===== src/rtl/fetch1_if.sv =====
// fetch1_if -- instruction-line bus between the fetch stage and memory.
//
// Signals:
//   bus_req        fetch -> mem   line read request, held until bus_reqack
//   bus_reqaddr    fetch -> mem   8-byte-aligned line address
//   bus_reqack     mem -> fetch   request accepted
//   bus_resp       mem -> fetch   returned line ([31:0] at addr+0, [63:32] at addr+4)
//   bus_respvalid  mem -> fetch   bus_resp valid, single beat
//
// Modports: master (fetch side), slave (memory side).
interface fetch1_if #(
  parameter int BUS_DATA_WIDTH = 64
);
  logic                      bus_req;
  logic [BUS_DATA_WIDTH-1:0] bus_reqaddr;
  logic                      bus_reqack;
  logic [BUS_DATA_WIDTH-1:0] bus_resp;
  logic                      bus_respvalid;

  modport master (
    output bus_req,
    output bus_reqaddr,
    input  bus_reqack,
    input  bus_resp,
    input  bus_respvalid
  );

  modport slave (
    input  bus_req,
    input  bus_reqaddr,
    output bus_reqack,
    output bus_resp,
    output bus_respvalid
  );
endinterface


===== src/rtl/fetch1.sv =====
// fetch1 -- instruction fetch stage with a single-line instruction buffer.
//
// The stage keeps one 8-byte line. While the fetch PC hits in that line it
// hands one 32-bit instruction per cycle to decode. On a miss it requests the
// line over the bus, waits for the single-beat response, fills the buffer and
// re-evaluates the hit. Branch redirects replace the PC at any time but never
// abort a bus transaction in flight.
//
// Ports:
//   clk             clock, all state updates on its rising edge
//   reset           asynchronous, active-high reset
//   inStall         decode cannot accept; current outputs are held
//   inPCSrc         branch taken; redirect fetch to inBranchTarget
//   inBranchTarget  redirect PC (low two bits ignored)
//   bus             fetch1_if.master, instruction-line bus
//   outPc           PC of outIns
//   outIns          fetched instruction
//   outDecodeEn     outPc/outIns valid for decode
module fetch1 #(
  parameter int                        BUS_DATA_WIDTH = 64,
  parameter logic [BUS_DATA_WIDTH-1:0] RESET_PC       = 64'h0
) (
  input  logic                      clk,
  input  logic                      reset,
  input  logic                      inStall,
  input  logic                      inPCSrc,
  input  logic [BUS_DATA_WIDTH-1:0] inBranchTarget,
  fetch1_if.master                  bus,
  output logic [BUS_DATA_WIDTH-1:0] outPc,
  output logic [31:0]               outIns,
  output logic                      outDecodeEn
);
  localparam int W = BUS_DATA_WIDTH;

  typedef enum logic [1:0] {
    FETCH = 2'd0,
    REQ   = 2'd1,
    WAIT  = 2'd2
  } state_t;

  state_t         state;
  logic [W-1:0]   pc;
  logic [W-1:0]   lineData;
  logic [W-1:3]   lineAddr;
  logic           lineValid;
  logic [W-1:3]   reqAddr;

  logic           hit;
  logic           slotFree;
  logic [W-1:0]   redirectPc;
  logic           unusedTargetLow;

  assign hit             = lineValid && (lineAddr == pc[W-1:3]);
  // Decode either has nothing from us or is taking what we hold this cycle.
  assign slotFree        = !outDecodeEn || !inStall;
  assign redirectPc      = {inBranchTarget[W-1:2], 2'b00};
  assign unusedTargetLow = ^inBranchTarget[1:0];

  // Fetch FSM, line buffer, bus request registers and decode-side outputs.
  always_ff @(posedge clk or posedge reset) begin
    if (reset) begin
      state           <= FETCH;
      pc              <= RESET_PC;
      lineData        <= '0;
      lineAddr        <= '0;
      lineValid       <= 1'b0;
      reqAddr         <= '0;
      bus.bus_req     <= 1'b0;
      bus.bus_reqaddr <= '0;
      outDecodeEn     <= 1'b0;
      outPc           <= '0;
      outIns          <= 32'h0;
    end else begin
      case (state)
        FETCH: begin
          // A redirect makes the current pc stale: neither deliver nor
          // request for it, just re-evaluate next cycle at the new pc.
          if (!inPCSrc) begin
            if (hit) begin
              if (slotFree) begin
                outIns      <= pc[2] ? lineData[63:32] : lineData[31:0];
                outPc       <= pc;
                outDecodeEn <= 1'b1;
                pc          <= pc + W'(3'd4);
              end
            end else begin
              reqAddr         <= pc[W-1:3];
              bus.bus_req     <= 1'b1;
              bus.bus_reqaddr <= {pc[W-1:3], 3'b000};
              state           <= REQ;
              if (slotFree) begin
                outDecodeEn <= 1'b0;
              end
            end
          end
        end
        REQ: begin
          if (bus.bus_reqack) begin
            bus.bus_req <= 1'b0;
            state       <= WAIT;
          end
          // A stalled instruction left over from before the miss is retired
          // as soon as decode takes it.
          if (slotFree) begin
            outDecodeEn <= 1'b0;
          end
        end
        WAIT: begin
          // The fill uses the address this transaction was issued for, even
          // if the pc has since been redirected elsewhere.
          if (bus.bus_respvalid) begin
            lineData  <= bus.bus_resp;
            lineAddr  <= reqAddr;
            lineValid <= 1'b1;
            state     <= FETCH;
          end
          if (slotFree) begin
            outDecodeEn <= 1'b0;
          end
        end
        default: begin
          state       <= FETCH;
          bus.bus_req <= 1'b0;
          outDecodeEn <= 1'b0;
        end
      endcase

      // Redirect wins over stall and over any delivery chosen above.
      if (inPCSrc) begin
        pc          <= redirectPc;
        outDecodeEn <= 1'b0;
      end
    end
  end
endmodule


===== src/flat_wrapper.sv =====
// flat-port wrapper written by rule: the top's interface ports become plain ports
module fetch1_flat 
#(
  parameter int                        BUS_DATA_WIDTH = 64,
  parameter logic [BUS_DATA_WIDTH-1:0] RESET_PC       = 64'h0
)
  (clk, reset, inStall, inPCSrc, inBranchTarget, outPc, outIns, outDecodeEn, bus_bus_req, bus_bus_reqaddr, bus_bus_reqack, bus_bus_resp, bus_bus_respvalid);
  fetch1_if #(.BUS_DATA_WIDTH(BUS_DATA_WIDTH)) bus_i ();
  input  logic clk;
  input  logic reset;
  input  logic inStall;
  input  logic inPCSrc;
  input  logic [BUS_DATA_WIDTH-1:0] inBranchTarget;
  output logic [BUS_DATA_WIDTH-1:0] outPc;
  output logic [31:0] outIns;
  output logic outDecodeEn;
  output wire logic [$bits(bus_i.bus_req)-1:0] bus_bus_req;
  output wire logic [$bits(bus_i.bus_reqaddr)-1:0] bus_bus_reqaddr;
  input wire logic [$bits(bus_i.bus_reqack)-1:0] bus_bus_reqack;
  input wire logic [$bits(bus_i.bus_resp)-1:0] bus_bus_resp;
  input wire logic [$bits(bus_i.bus_respvalid)-1:0] bus_bus_respvalid;
  assign bus_bus_req = bus_i.bus_req;
  assign bus_bus_reqaddr = bus_i.bus_reqaddr;
  assign bus_i.bus_reqack = bus_bus_reqack;
  assign bus_i.bus_resp = bus_bus_resp;
  assign bus_i.bus_respvalid = bus_bus_respvalid;
  fetch1 #(.BUS_DATA_WIDTH(BUS_DATA_WIDTH), .RESET_PC(RESET_PC)) u_core (.clk(clk), .reset(reset), .inStall(inStall), .inPCSrc(inPCSrc), .inBranchTarget(inBranchTarget), .bus(bus_i), .outPc(outPc), .outIns(outIns), .outDecodeEn(outDecodeEn));
endmodule

===== config.mk =====
export PLATFORM = asap7
export DESIGN_NAME = fetch1_flat
export DESIGN_NICKNAME = d
export VERILOG_FILES = /design/src/rtl/fetch1_if.sv /design/src/rtl/fetch1.sv /design/src/flat_wrapper.sv
export SDC_FILE = /design/constraint.sdc
export NUM_CORES = 1
export LEC_CHECK = 0
export BUFFER_PORTS_ARGS = -buffer_cell BUFx2_ASAP7_75t_R
export CAP_MARGIN = 20
export CORE_UTILIZATION = 45
export CORNER = WC
export CTS_CLUSTER_DIAMETER = 5
export DETAILED_ROUTE_END_ITERATION = 10
export PLACE_DENSITY_LB_ADDON = 0.25
export SLEW_MARGIN = 30
export SYNTH_ARGS = -nofsm -noshare
export SYNTH_HDL_FRONTEND = slang
export SYNTH_SLANG_ARGS = --single-unit

===== constraint.sdc =====
# times in ps, capacitances in fF
create_clock -name clk -period 2180 [get_ports clk]
set_input_delay 109 -clock clk [delete_from_list [all_inputs] [get_ports clk]]
set_output_delay 109 -clock clk [all_outputs]
set_load 0.5 [all_outputs]

# Word level (Yosys, flattened, before mapping)
# Cells that the tools add are included.
[word_totals]
ff_bits = 351
latchBits = 0
ramBits = 0
rom_bits = 0
in_bits = 134
out_inout_bits = 162
wordCells = 56
memories = 0
[op_classes]
add_sub_neg = 1
mul = 0
n_div = 0
magnitude_cmp = 0
n_eq_ne = 8
shifts = 0
muxes = 19
bitwise = 3
reduce_logical = 15
[ops]
columns = ["cell", "n"]
rows = [
  ["64-bit two-way mux", 4],
  ["64-bit by 3-bit adder with 64-bit output (second input constant)", 1],
  ["61-bit == test", 1],
  ["32-bit two-way mux", 1],
  ["4-bit AND reduction", 3],
  ["2-bit two-way mux", 4],
  ["2-bit inequality test (second input constant)", 4],
  ["1-bit two-way mux", 7],
  ["2-bit one-hot mux with 3 select lines", 1],
  ["3-bit AND reduction", 2],
  ["2-bit nonzero test", 3],
  ["4-bit inequality test (second input constant)", 1],
  ["1-bit NOT", 3],
  ["1-bit one-hot mux with 3 select lines", 1],
  ["2-bit by 1-bit == test with 1-bit output (second input constant)", 1],
  ["2-bit == test (second input constant)", 1],
  ["1-bit logical NOT", 2],
  ["2-bit logical NOT", 1],
  ["1-bit one-hot mux with 2 select lines", 1],
  ["2-bit AND reduction", 1],
  ["2-bit OR reduction", 1],
  ["1-bit logical AND", 1],
  ["1-bit logical OR", 1],
]

# Longest topological paths before layout
# Gate-level depths: netlist of run 1.
[depth]
ltp_word = 6
ltp_mapped = 12
ltp_nobuf = 7

# Least setup slack after synthesis of run 1
# No wires, ideal clock.
[synth_path]
path_type = "register -> register"
startpoint = "register u_core.pc[45]"
endpoint = "register u_core.pc[50]"
setup_ps = 34.5
arrival_ps = 626.2
required_time_ps = 2145.5
setup_slack_ps = 1519.3
stages_incl_launch_ff = 11
path_buffers = 3
synth_period_minus_slack_ps = 660.7
path_cell_list = "DFFASRHQNx1 XOR2x2 OR4x1 OR5x1 OR3x1 OR4x1 BUFx2 BUFx2 BUFx2 NOR3x1 AO211x2"
[synth_via]
elab_chain_cells = 5
elab_cells_between_ends = 9
classes_between = "add/sub (1); eq/ne (1); mux (4); reduce/logical (3)"
[synth_lines]
columns = ["item", "line_no", "source"]
rows = [
  ["from (decl)", "fetch1.sv:42", "logic [W-1:0] pc;"],
  ["from (signal assigned)", "fetch1.sv:84", "pc <= pc + W'(3'd4);"],
  ["from (signal assigned)", "fetch1.sv:130", "pc <= redirectPc;"],
  ["64-bit by 3-bit adder with 64-bit output", "fetch1.sv:84", ""],
  ["64-bit two-way mux", "fetch1.sv:80", "if (slotFree) begin"],
  ["64-bit two-way mux", "fetch1.sv:79", "if (hit) begin"],
  ["64-bit two-way mux", "fetch1.sv:74", "case (state)"],
  ["64-bit two-way mux", "fetch1.sv:129", "if (inPCSrc) begin"],
]
# Parallel ways exist; a longest one is shown, timed or not. The select of a mux whose other input is x is not followed.
# A chain may end at the register's enable or synchronous reset.

# Worst setup path in the final report of run 1
[layout_path]
startpoint = "register u_core.pc[49]"
endpoint = "register u_core.pc[5]"
[layout_via]
elab_chain_cells = 4
[layout_lines]
columns = ["item", "line_no", "source"]
rows = [
  ["61-bit == test", "fetch1.sv:53", "assign hit = lineValid && (lineAddr == pc[W-1:3]);"],
  ["1-bit logical AND", "fetch1.sv:53", ""],
  ["2-bit nonzero test (no line)", "-", ""],
  ["3-bit AND reduction (no line)", "-", ""],
]
# No other way between the ends.

==> summary.txt, run 1 <==
Run status
  – Status: completed

Timing
  – Setup_tns: 0 ps
  – Final Hold Vio Count: 0
  – Crit path time final: 861 ps
  – Clk_skew: 17.9 ps
  – Slew at the pin closest to its max-slew limit: 210 ps
  – Slew HR: 0.344
  – Part of the cycle the worst path needs: 0.395
  – Fmax: 1160 MHz
  – Finish-stage setup viols: 0
  – RSZ-0062 raised after global routing: no
  – Slew Limit Fails: 0

Critical path
  – R2r setup slk: 1319 ps
  – Critical path fanouts, max: 31
  – Cell count of the worst reg-to-reg path: 10
  – CP required: 2282 ps
  – Worst setup path category: register to register
  – Worst setup EP type: register
  – Crit path DAT: 963 ps
  – Most used cell, CP: OR4x1
  – Worst path slowest cell: DFFASRHQNx1
  – Reg2reg end: u_core.pc[5]$_DFFE_PP0P_
  – Buffers and inverters on the worst path: 4
  – Crit path cell chain: INVx1 > AO22x1 > OR4x1 > OR4x1 > OR5x1 > BUFx5 > BUFx16f > BUFx16f > OR4x1 > NAND3x1
  – Setup crit start kind: register
  – CP peak stage delay: 142 ps
  – Crit path max-delay family: simple AND/OR/NAND/NOR gates
  – Reg2reg start: u_core.pc[49]$_DFFE_PP0P_

Layout
  – Util after Layout: 0.572
  – Area grow syn2layout: 26.6%
  – Share of post-route cells with drive strength above 1: 0.372
  – Layout Nets: 2,679
  – N_diodes: 0

Synthesis
  – Syn Inst Count: 1,856
  – Ys async rst share: 1.00
  – XOR/XNOR Fraction of Synth Area: 0.0150
  – Count of cell types in the netlist: 39
  – Synth Flop Type: DFFASRHQNx1
  – #FFs+latches synth: 347
  – Post-synthesis compound-gate area fraction: 0.230
  – Sequential fraction of the synthesis area: 0.492
  – Mapped Area: 268 sq um
  – Largest family of logic cells by synthesized area: compound AO/OA/AOI/OAI gates
  – Post-synthesis simple-gate area fraction: 0.179
  – Synth warn: 1
  – Adder-Cell Fraction of Synth Area: 0
  – Avg Cell Area, Syn: 0.144 sq um

Power and ir drop
  – Power density over the cells: 2000 nW/um^2
  – Switching portion of total power: 0.311
  – NetSw: 211 uW
  – Logic pwr share: 0.298
  – Worst vdd ir: 839 uV
  – Leakage: 3300 nW
  – Internal power: 464 uW
  – Clock group share of total power: 0.350
  – Overall power: 678 uW
  – Sequential share of power: 0.353

Floorplanning
  – Die height: 26.4 um
  – Core Area: 592 sq um
  – Die Width: 26.4 um
  – Die area: 696 sq um
  – Standard-cell rows: 90
  – Initial Util: 0.452
  – Num ports: 296

CTS
  – Htree depth: 2
  – CTS tree: built
  – Cells resized by post-CTS repair: 0
  – Clock tree buffer depth: 3
  – CTS Root Buffer Type: BUFx8
  – Worst-Skew Late Latency: 149 ps
  – Clk slew on worst S/H paths: 17 ps
  – Inserted Clock Buffers: 54
  – Post-CTS Hold Fix Bufs: 58
  – Clock sink count: 347
  – Post-CTS setup buffers: 0

GRT
  – First-pass GRT wire length: 10,900 um
  – Total gr overflow: 0
  – Largest net degree at the start of global routing: 80
  – Total GRT Usage: 0.124
  – Number of global-route vias before repair: 18,100

Worst hold path
  – Hold EP: u_core.pc[39]$_DFFE_PP0P_
  – Worst hold path stage count: 2
  – Hold_sp: inBranchTarget[39]
  – HP Class: input port to register

Drt
  – Post-route DRC: 0
  – Routed vias/inst: 7.46
  – Router iterations before antenna repair: 5
  – WL/cell: 2.66 um
  – Vias: 20,700
  – 1st-iter DRT viols: 607
  – Antenna Nets Post-Route: 0
  – Routed WL: 7370 um

Placement
  – Dpl hpwl: 5210 um
  – Gpl congestion: 0.600
  – Port Buf Inserts: 288

Flow run
  – Max_cap viols: 0
-- state kept, by name, summed over array words and instances (netlist names) --
register and cells:
u_core.lineData 64, u_core.outPc 62, u_core.pc 62, u_core.lineAddr 61, u_core.reqAddr 61, u_core.outIns 32, u_core.state 2, u_core.bus.bus_req 1
u_core.lineValid 1, u_core.outDecodeEn 1
-- cell usage in the layout (no fill, tap or decap), types with 5 or more instances in the layout --
cell	instances
AO21x1	91
OR5x1	16
NOR3x1	18
AND3x1	14
NAND3x1	5
AND2x2	39
INVx4	11
OA21x2	262
BUFx3	12
TIEHIx1	347
AO31x2	7
AOI21x1	26
BUFx10	13
AOI22x1	28
INVx3	5
BUFx6f	7
AND4x1	9
OAI21x1	13
BUFx2	362
OR3x1	53
OAI22x1	9
DFFASRHQNx1	347
BUFx16f	61
OR4x1	40
INVx5	8
XOR2x2	22
AO211x2	6
BUFx8	13
BUFx12f	7
AO221x1	11
OA211x2	37
TIELOx1	5
OR2x2	61
AO22x1	40
BUFx5	5
INVx1	289
NOR2x1	39
NAND2x1	219
-- layout make-up --
cell class	instances	area, sq um
repair buffers	414	36.8
fillers	3033	253
tie cells	352	15.4
flip-flops and latches	347	132
clock buffers	70	19.5
clock inverters	31	3.99
multi-input cells	1084	113
well taps	180	5.25
inverters	292	12.9
-- Yosys cell counts (all sizes together) (2+ instances only) --
library cell / n / area share
DFFASRHQN: 347 / 0.49
AO211: 6 / 0.0052
NAND3: 5 / 0.0030
BUF: 131 / 0.037
OR4: 40 / 0.015
OA22: 3 / 0.0016
XOR2: 22 / 0.013
NAND2: 219 / 0.072
AO221: 11 / 0.0060
OR3: 53 / 0.017
OAI21: 13 / 0.0057
AOI211: 3 / 0.0020
INV: 292 / 0.048
AO22: 40 / 0.020
AND4: 9 / 0.0034
NOR3: 18 / 0.011
OR2: 61 / 0.020
NOR2: 39 / 0.013
AND3: 14 / 0.0046
AOI22: 28 / 0.015
OA31: 3 / 0.0025
AO32: 2 / 0.00087
OA21: 262 / 0.10
OAI22: 9 / 0.0049
AND2: 39 / 0.013
AO21: 91 / 0.030
XNOR2: 3 / 0.0018
AOI21: 26 / 0.011
AOI221: 2 / 0.0015
AO31: 7 / 0.0061
OA211: 37 / 0.016
OR5: 16 / 0.0070
-- per-layer routing --
metal | wire (um) | GRT usage
M3 | 3570 | 0.248
M2 | 2610 | 0.292
M7 | 0 | 0
M4 | 950 | 0.0430
M5 | 245 | 0.0277
M6 | 0 | 0
-- how the worst max path moves through the flow --
stage	start	to	slack, ps	cells after the start
2_1_floorplan	reset	u_core.bus.bus_req$_DFFE_PP0P_	375	1
4_1_cts	u_core.pc[52]$_DFFE_PP0P_	u_core.outIns[25]$_DFFE_PP0P_	1263	8
6_report	u_core.pc[49]$_DFFE_PP0P_	u_core.pc[5]$_DFFE_PP0P_	1319	10
3_3_place_gp	u_core.pc[52]$_DFFE_PP0P_	u_core.outIns[23]$_DFFE_PP0P_	1283	8
3_5_place_dp	u_core.pc[52]$_DFFE_PP0P_	u_core.outIns[21]$_DFFE_PP0P_	1280	8
5_1_grt	u_core.pc[52]$_DFFE_PP0P_	u_core.pc[5]$_DFFE_PP0P_	1297	10
-- through the flow --
stage          hold WS, ps  cells  area, sq um  worst slack (ps)
6_report              7.37   2770          339              1319
3_5_place_dp          81.8   2577          304              1280
2_1_floorplan         78.0   2206          283               375
4_1_cts               1.11   2736          332              1263
5_1_grt               1.02   2770          339              1297
3_3_place_gp          81.5   2569          302              1283
-- power groups by stage --
| stage | combinational [mW] | sequential [mW] | clock (mW) |
|---|---|---|---|
| CTS | 0.197 | 0.239 | 0.238 |
| global placement | 0.190 | 0.240 | 0 |
| finish | 0.202 | 0.239 | 0.237 |
| global route | 0.212 | 0.242 | 0.245 |
| floorplan | 0.154 | 0.238 | 0 |
| detailed placement | 0.194 | 0.241 | 0 |
-- cell families (layout without fill, tap and decap cells) --
group,count (synthesis),after routing
flip-flops,347,347
buffers and inverters,423,807
AND/OR/NAND/NOR,514,514
AO/OA/AOI/OAI,545,545
XOR/XNOR,25,25
other,2,352
Note: power is estimated with default switching activity, not from simulation.
==> run 2, diff against run 1 <==
- clock period: 2180 -> 857 ps (I/O delays scaled with it)
==> summary.txt, run 2 (same netlist as run 1, synthesis figures left out) <==
Critical path
  – Buffers and inverters on the worst path: 3 (-1)
  – CP required: 991 ps (-1291 ps)
  – CP peak stage delay: 141 ps (about the same)
  – Worst path slowest cell: DFFASRHQNx1
  – Worst setup path category: register to register
  – Crit path max-delay family: simple AND/OR/NAND/NOR gates
  – Crit path cell chain: INVx1 > AO22x1 > OR4x1 > OR3x1 > OR5x1 > BUFx5 > OR3x1 > OA211x2 > BUFx2
  – Crit path DAT: 922 ps (-41 ps)
  – Most used cell, CP: OR3x1
  – Worst setup EP type: register
  – Critical path fanouts, max: 60 (+94%)
  – Setup crit start kind: register

Timing
  – RSZ-0062 raised after global routing: no
  – Fmax: 1270 MHz (+9.3%)
  – Fin Hold WS: 4.56 ps (-2.81 ps)
  – Slew at the pin closest to its max-slew limit: 234 ps (+24.3 ps)
  – Clk_skew: 18.2 ps (+0.339 ps)
  – Part of the cycle the worst path needs: 0.919 (+0.524)
  – Slew HR: 0.268 (-0.0759)
  – Crit path time final: 787 ps (-73.3 ps)
  – Final Hold Vio Count: 0 (unchanged)
  – Slew Limit Fails: 0 (unchanged)
  – Setup_tns: 0 ps (unchanged)
  – Finish-stage setup viols: 0 (unchanged)
  – Crit path setup slack, layout: 69.7 ps (-1250 ps)

Power and ir drop
  – NetSw: 540 uW (+160%)
  – Switching portion of total power: 0.310 (-0.000589)
  – Worst vdd ir: 1840 uV (+120%)
  – Clock group share of total power: 0.338 (-0.012)
  – Logic pwr share: 0.314 (+0.016)
  – Sequential share of power: 0.347 (-0.006)
  – Leakage: 3440 nW (+4.4%)
  – Overall power: 1.74 mW (+160%)
  – Internal power: 1.20 mW (+160%)
  – Power density over the cells: 4910 nW/um^2 (+150%)

CTS
  – Htree depth: 2 (unchanged)
  – CTS Root Buffer Type: BUFx8
  – Worst-Skew Late Latency: 146 ps (-2 ps)
  – Cells resized by post-CTS repair: 0 (unchanged)
  – Clock tree buffer depth: 3 (unchanged)
  – CTS tree: built
  – Inserted Clock Buffers: 54 (unchanged)
  – Clock sink count: 347 (unchanged)
  – Clk slew on worst S/H paths: 17 ps (about the same)

Layout
  – Area grow syn2layout: 32.4%
  – Register Area: 132 sq um (unchanged)
  – Fin cells: 3,042 (+9.8%)
  – Largest registers: u_core.lineData (64), u_core.outPc (62), u_core.pc (62)
  – Share of post-route cells with drive strength above 1: 0.432 (+0.0597)
  – Commonest cells after routing, fill and taps aside: BUFx2 (670), DFFASRHQNx1 (347), TIEHIx1 (347)
  – Layout Nets: 2,957 (+10%)
  – N_diodes: 0 (unchanged)
  – Multi-input logic area: 113 sq um (unchanged)
  – Biggest register: u_core.lineData
  – Max reg flops: 64 (unchanged)
  – Filler cell count in the final layout: 2,986 (-1.5%)
  – Most common cell after layout, fill and taps aside: BUFx2

Drt
  – Routed wl M3: 3880 um (+8.5%)
  – Routed WL: 7750 um (+5.2%)
  – Vias: 22,000 (+6.3%)
  – Routed vias/inst: 7.22 (-3.2%)
  – Antenna Nets Post-Route: 0 (unchanged)
  – Post-route DRC: 0 (unchanged)
  – Router iterations before antenna repair: 4 (-1)
  – 1st-iter DRT viols: 450 (-26%)
  – DRT M2 WL: 2620 um (+0.58%)
  – WL/cell: 2.55 um (-4.2%)
  – M4 wire len: 996 um (+4.8%)

Floorplanning
  – Die height: 26.4 um (unchanged)
  – Standard-cell rows: 90 (unchanged)
  – Die Width: 26.4 um (unchanged)
  – Core Area: 592 sq um (unchanged)
  – Initial Util: 0.452 (unchanged)
  – Num ports: 296 (unchanged)
  – Die area: 696 sq um (unchanged)

GRT
  – First-pass GRT wire length: 11,500 um (+5.8%)
  – Number of global-route vias before repair: 20,000 (+10%)
  – Largest net degree at the start of global routing: 145 (+81%)
  – Total gr overflow: 0 (unchanged)
  – Total GRT Usage: 0.131 (+0.00639)

Flow run
  – Max_cap viols: 0 (unchanged)

Worst hold path
  – HP Class: input port to register

Placement
  – Port Buf Inserts: 288 (unchanged)
  – Dpl cells: 2,602 (+0.97%)
  – Gpl congestion: 0.610 (+1.7%)
  – Dpl hpwl: 5350 um (+2.6%)
  – Place WS: 114 ps (-1166 ps)

Run status
  – Status: completed
==> run 2: changes by cell type in the layout (fill, tap and decap cells not counted), sizes merged <==
cell	before	now
BUF	484	763
INV	319	313
CKINVDC	4	3
==> run 2: power by group through the flow <==
stage	registers, mW	logic, mW	clock network [mW]
final	0.605	0.547	0.589
after global routing	0.611	0.573	0.607
after CTS	0.603	0.540	0.591
after detailed placement	0.608	0.497	0
after global placement	0.606	0.489	0
after floorplan	0.597	0.388	0
==> run 2: metrics by stage <==
stage | cell area (sq um) | utilization
after detailed placement | 305 | 0.516
after global routing | 354 | 0.599
after global placement | 304 | 0.514
after floorplan | 283 | -
final | 354 | 0.599
after CTS | 352 | 0.596
==> run 2: final timing paths <==
kind	startpoint	end	slack [ps]	cells past startpoint
max in group asynchronous	reset	u_core.pc[6]$_DFFE_PP0P_	497	9
worst min-delay path	inBranchTarget[16]	u_core.pc[16]$_DFFE_PP0P_	5	6
min in group asynchronous	reset	u_core.outPc[61]$_DFFE_PP0P_	23	6
worst max register to register	u_core.pc[53]$_DFFE_PP0P_	u_core.pc[35]$_DFFE_PP0P_	70	9
worst min register to register	u_core.lineValid$_DFFE_PP0P_	u_core.lineValid$_DFFE_PP0P_	84	1
worst max-delay path	u_core.pc[53]$_DFFE_PP0P_	u_core.pc[35]$_DFFE_PP0P_	70	9
==> run 2: repair_timing <==
action / 4_1_cts / 5_1_grt
hold buffers: 335 / 6
setup buffers: 0 / 0
endpoints found under the hold margin: 271 / 24
==> run 2: cell type report <==
| cell class | count | share of cell area |
|---|---|---|
| repair buffers | 692 | 0.150 |
| multi-input cells | 1084 | 0.320 |
| flip-flops and latches | 347 | 0.371 |
| well taps | 180 | 0.0148 |
| inverters | 292 | 0.0367 |
| clock inverters | 24 | 0.00856 |
| tie cells | 352 | 0.0434 |
| clock buffers | 71 | 0.0551 |
==> run 2: tightest hold or removal path, delay by kind of cell <==
kind            cells  cell delay [ps]
buf+inv             5              113
compound gates      1               12
==> run 2: routing by layer <==
metal  vias to the layer above  part of all wire  track usage
M1                        7718                 -            -
M5                           0             0.033       0.0296
M3                        1752              0.50        0.271
M4                         272              0.13       0.0381
M2                       12200              0.34        0.300
M6                           0                 0            0
M7                           -                 0            0
==> run 3, diff against run 2 <==
- CORE_UTILIZATION: 45 -> 28
- MAX_ROUTING_LAYER: default -> M5
==> summary.txt, run 3 (same netlist as run 1, synthesis figures left out) <==
GRT
  – Largest net degree at the start of global routing: 80 (-45%)
  – Total gr overflow: 0 (unchanged)
  – Total GRT Usage: 0.123 (-0.00772)
  – Number of global-route vias before repair: 20,000 (+0.11%)
  – First-pass GRT wire length: 12,500 um (+8.3%)

Floorplanning
  – Initial Util: 0.281 (-0.171)
  – Num ports: 296 (unchanged)
  – Die Width: 32.9 um (+25%)
  – Core Area: 951 sq um (+61%)
  – Die height: 32.9 um (+25%)
  – Die area: 1080 sq um (+56%)
  – Standard-cell rows: 114 (+27%)

Critical path
  – CP peak stage delay: 123 ps (-17 ps)
  – Worst setup path category: register to register
  – Cell count of the worst reg-to-reg path: 9 (unchanged)
  – R2r setup slk: 83 ps (+13 ps)
  – Worst setup EP type: register
  – Crit path DAT: 904 ps (-18 ps)
  – Reg2reg start: u_core.pc[45]$_DFFE_PP0P_
  – CP required: 987 ps (-5 ps)
  – Most used cell, CP: OR4x1
  – Critical path fanouts, max: 36 (-40%)
  – Setup crit start kind: register
  – Reg2reg end: u_core.pc[39]$_DFFE_PP0P_
  – Worst path slowest cell: OR4x1
  – Crit path cell chain: XOR2x2 > OR4x1 > OR5x1 > OR3x1 > OR4x1 > BUFx6f > OA211x2 > AO221x1 > BUFx2

CTS
  – Clock sink count: 347 (unchanged)
  – Worst-Skew Late Latency: 142 ps (-5 ps)
  – Clk slew on worst S/H paths: 15 ps (-2 ps)
  – Inserted Clock Buffers: 67 (+24%)
  – CTS tree: built
  – Htree depth: 3 (+1)
  – CTS Root Buffer Type: BUFx8
  – Clock tree buffer depth: 3 (unchanged)
  – Post-CTS setup buffers: 0 (unchanged)

Layout
  – Max reg flops: 64 (unchanged)
  – Commonest cells after routing, fill and taps aside: BUFx2 (664), DFFASRHQNx1 (347), TIEHIx1 (347)
  – Largest registers: u_core.lineData (64), u_core.outPc (62), u_core.pc (62)
  – Most common cell after layout, fill and taps aside: BUFx2
  – Multi-input logic area: 113 sq um (unchanged)
  – Biggest register: u_core.lineData
  – Share of post-route cells with drive strength above 1: 0.438 (+0.00667)
  – Area grow syn2layout: 36.5%
  – Fin cells: 3,182 (+4.6%)
  – Layout Nets: 2,976 (+0.64%)
  – Register Area: 132 sq um (unchanged)
  – Util after Layout: 0.384 (-0.215)
  – Filler cell count in the final layout: 4,693 (+57%)
  – N_diodes: 0 (unchanged)

Drt
  – Vias: 22,200 (+1.1%)
  – Antenna Nets Post-Route: 0 (unchanged)
  – DRT M2 WL: 3340 um (+27%)
  – M4 wire len: 787 um (-21%)
  – WL/cell: 2.72 um (+6.6%)
  – Routed vias/inst: 6.98 (-3.3%)
  – Routed WL: 8650 um (+12%)
  – Post-route DRC: 0 (unchanged)
  – Top Layer Used: M5
  – Routed wl M3: 4200 um (+8.4%)
  – Router iterations before antenna repair: 5 (+1)
  – 1st-iter DRT viols: 425 (-5.6%)

Timing
  – Clk_skew: 15.2 ps (-3.01 ps)
  – Final Hold Vio Count: 0 (unchanged)
  – Slew at the pin closest to its max-slew limit: 213 ps (-21.5 ps)
  – Fin Hold WS: 4.07 ps (-0.487 ps)
  – Part of the cycle the worst path needs: 0.903 (-0.0153)
  – Slew HR: 0.335 (+0.0672)
  – Crit path time final: 774 ps (-13.1 ps)
  – Finish-stage setup viols: 0 (unchanged)
  – Setup_tns: 0 ps (unchanged)
  – RSZ-0062 raised after global routing: no
  – Slew Limit Fails: 0 (unchanged)
  – Fmax: 1290 MHz (+1.7%)

Placement
  – Dpl hpwl: 6220 um (+16%)
  – Port Buf Inserts: 288 (unchanged)
  – Gpl congestion: 0.670 (+9.9%)
  – Dpl cells: 2,724 (+4.7%)

Worst hold path
  – Hold_sp: inBranchTarget[41]
  – HP Class: input port to register
  – Worst hold path stage count: 5 (-1)
  – Hold EP: u_core.pc[41]$_DFFE_PP0P_

Power and ir drop
  – Power density over the cells: 5120 nW/um^2 (+4.2%)
  – Overall power: 1.87 mW (+7.3%)
  – Leakage: 3600 nW (+4.6%)
  – Worst vdd ir: 1590 uV (-14%)

Flow run
  – Max_cap viols: 0 (unchanged)

Run status
  – Status: completed
==> run 3: changes by cell type in the layout (fill, tap and decap cells not counted), sizes merged <==
cell     delta
INV         +5
CKINVDC     +2
BUF        +27
==> run 3: area by class of cell <==
type,count,area share
clock inverter,31,0.0117
sequential,347,0.360
multi-input combinational,1084,0.310
inverter,292,0.0355
clock buffer,92,0.0668
tap,286,0.0228
timing repair buffer,698,0.151
tie,352,0.0422
==> run 3: worst max path at each step <==
stage / startpoint / to / depth (start not counted)
finish: u_core.pc[45]$_DFFE_PP0P_ / u_core.pc[39]$_DFFE_PP0P_ / 9
global route: u_core.pc[15]$_DFFE_PP0P_ / u_core.pc[49]$_DFFE_PP0P_ / 10
CTS: u_core.pc[45]$_DFFE_PP0P_ / u_core.pc[48]$_DFFE_PP0P_ / 9
detailed placement: u_core.pc[15]$_DFFE_PP0P_ / u_core.outPc[42]$_DFFE_PP0P_ / 9
global placement: u_core.pc[15]$_DFFE_PP0P_ / u_core.outIns[27]$_DFFE_PP0P_ / 9
floorplan: u_core.pc[45]$_DFFE_PP0P_ / u_core.pc[50]$_DFFE_PP0P_ / 10
==> run 3: where the power goes <==
| part | switching (mW) | internal [mW] | total, mW |
|---|---|---|---|
| logic | 0.257 | 0.297 | 0.556 |
| registers | 0.0910 | 0.513 | 0.605 |
| clock network | 0.227 | 0.482 | 0.709 |
==> run 3: per-stage QoR <==
stage | setup WS, ps | area, sq um
finish | 82.8 | 365
global route | 75.2 | 365
CTS | 101 | 362
detailed placement | 111 | 310
global placement | 124 | 308
floorplan | 196 | 283
==> run 3: timing repair <==
item / CTS / global route
endpoints found under the hold margin: 190 / 6
endpoints found under the setup margin: 0 / 0
hold buffers: 316 / 6
==> run 3: routing by layer <==
metal  track usage  vias up
M7               -        -
M6               -        0
M5          0.0227        0
M4          0.0256      293
M3           0.192     1455
M2           0.221    12700
M1               -     7771
==> run 3: critical path: cells and delay by family (launching register included) <==
kind / cells / cell delay, ps
compound gates: 2 / 118
xor+xnor: 1 / 62
flops: 1 / 122
simple gates: 4 / 335
buf+inv: 2 / 103
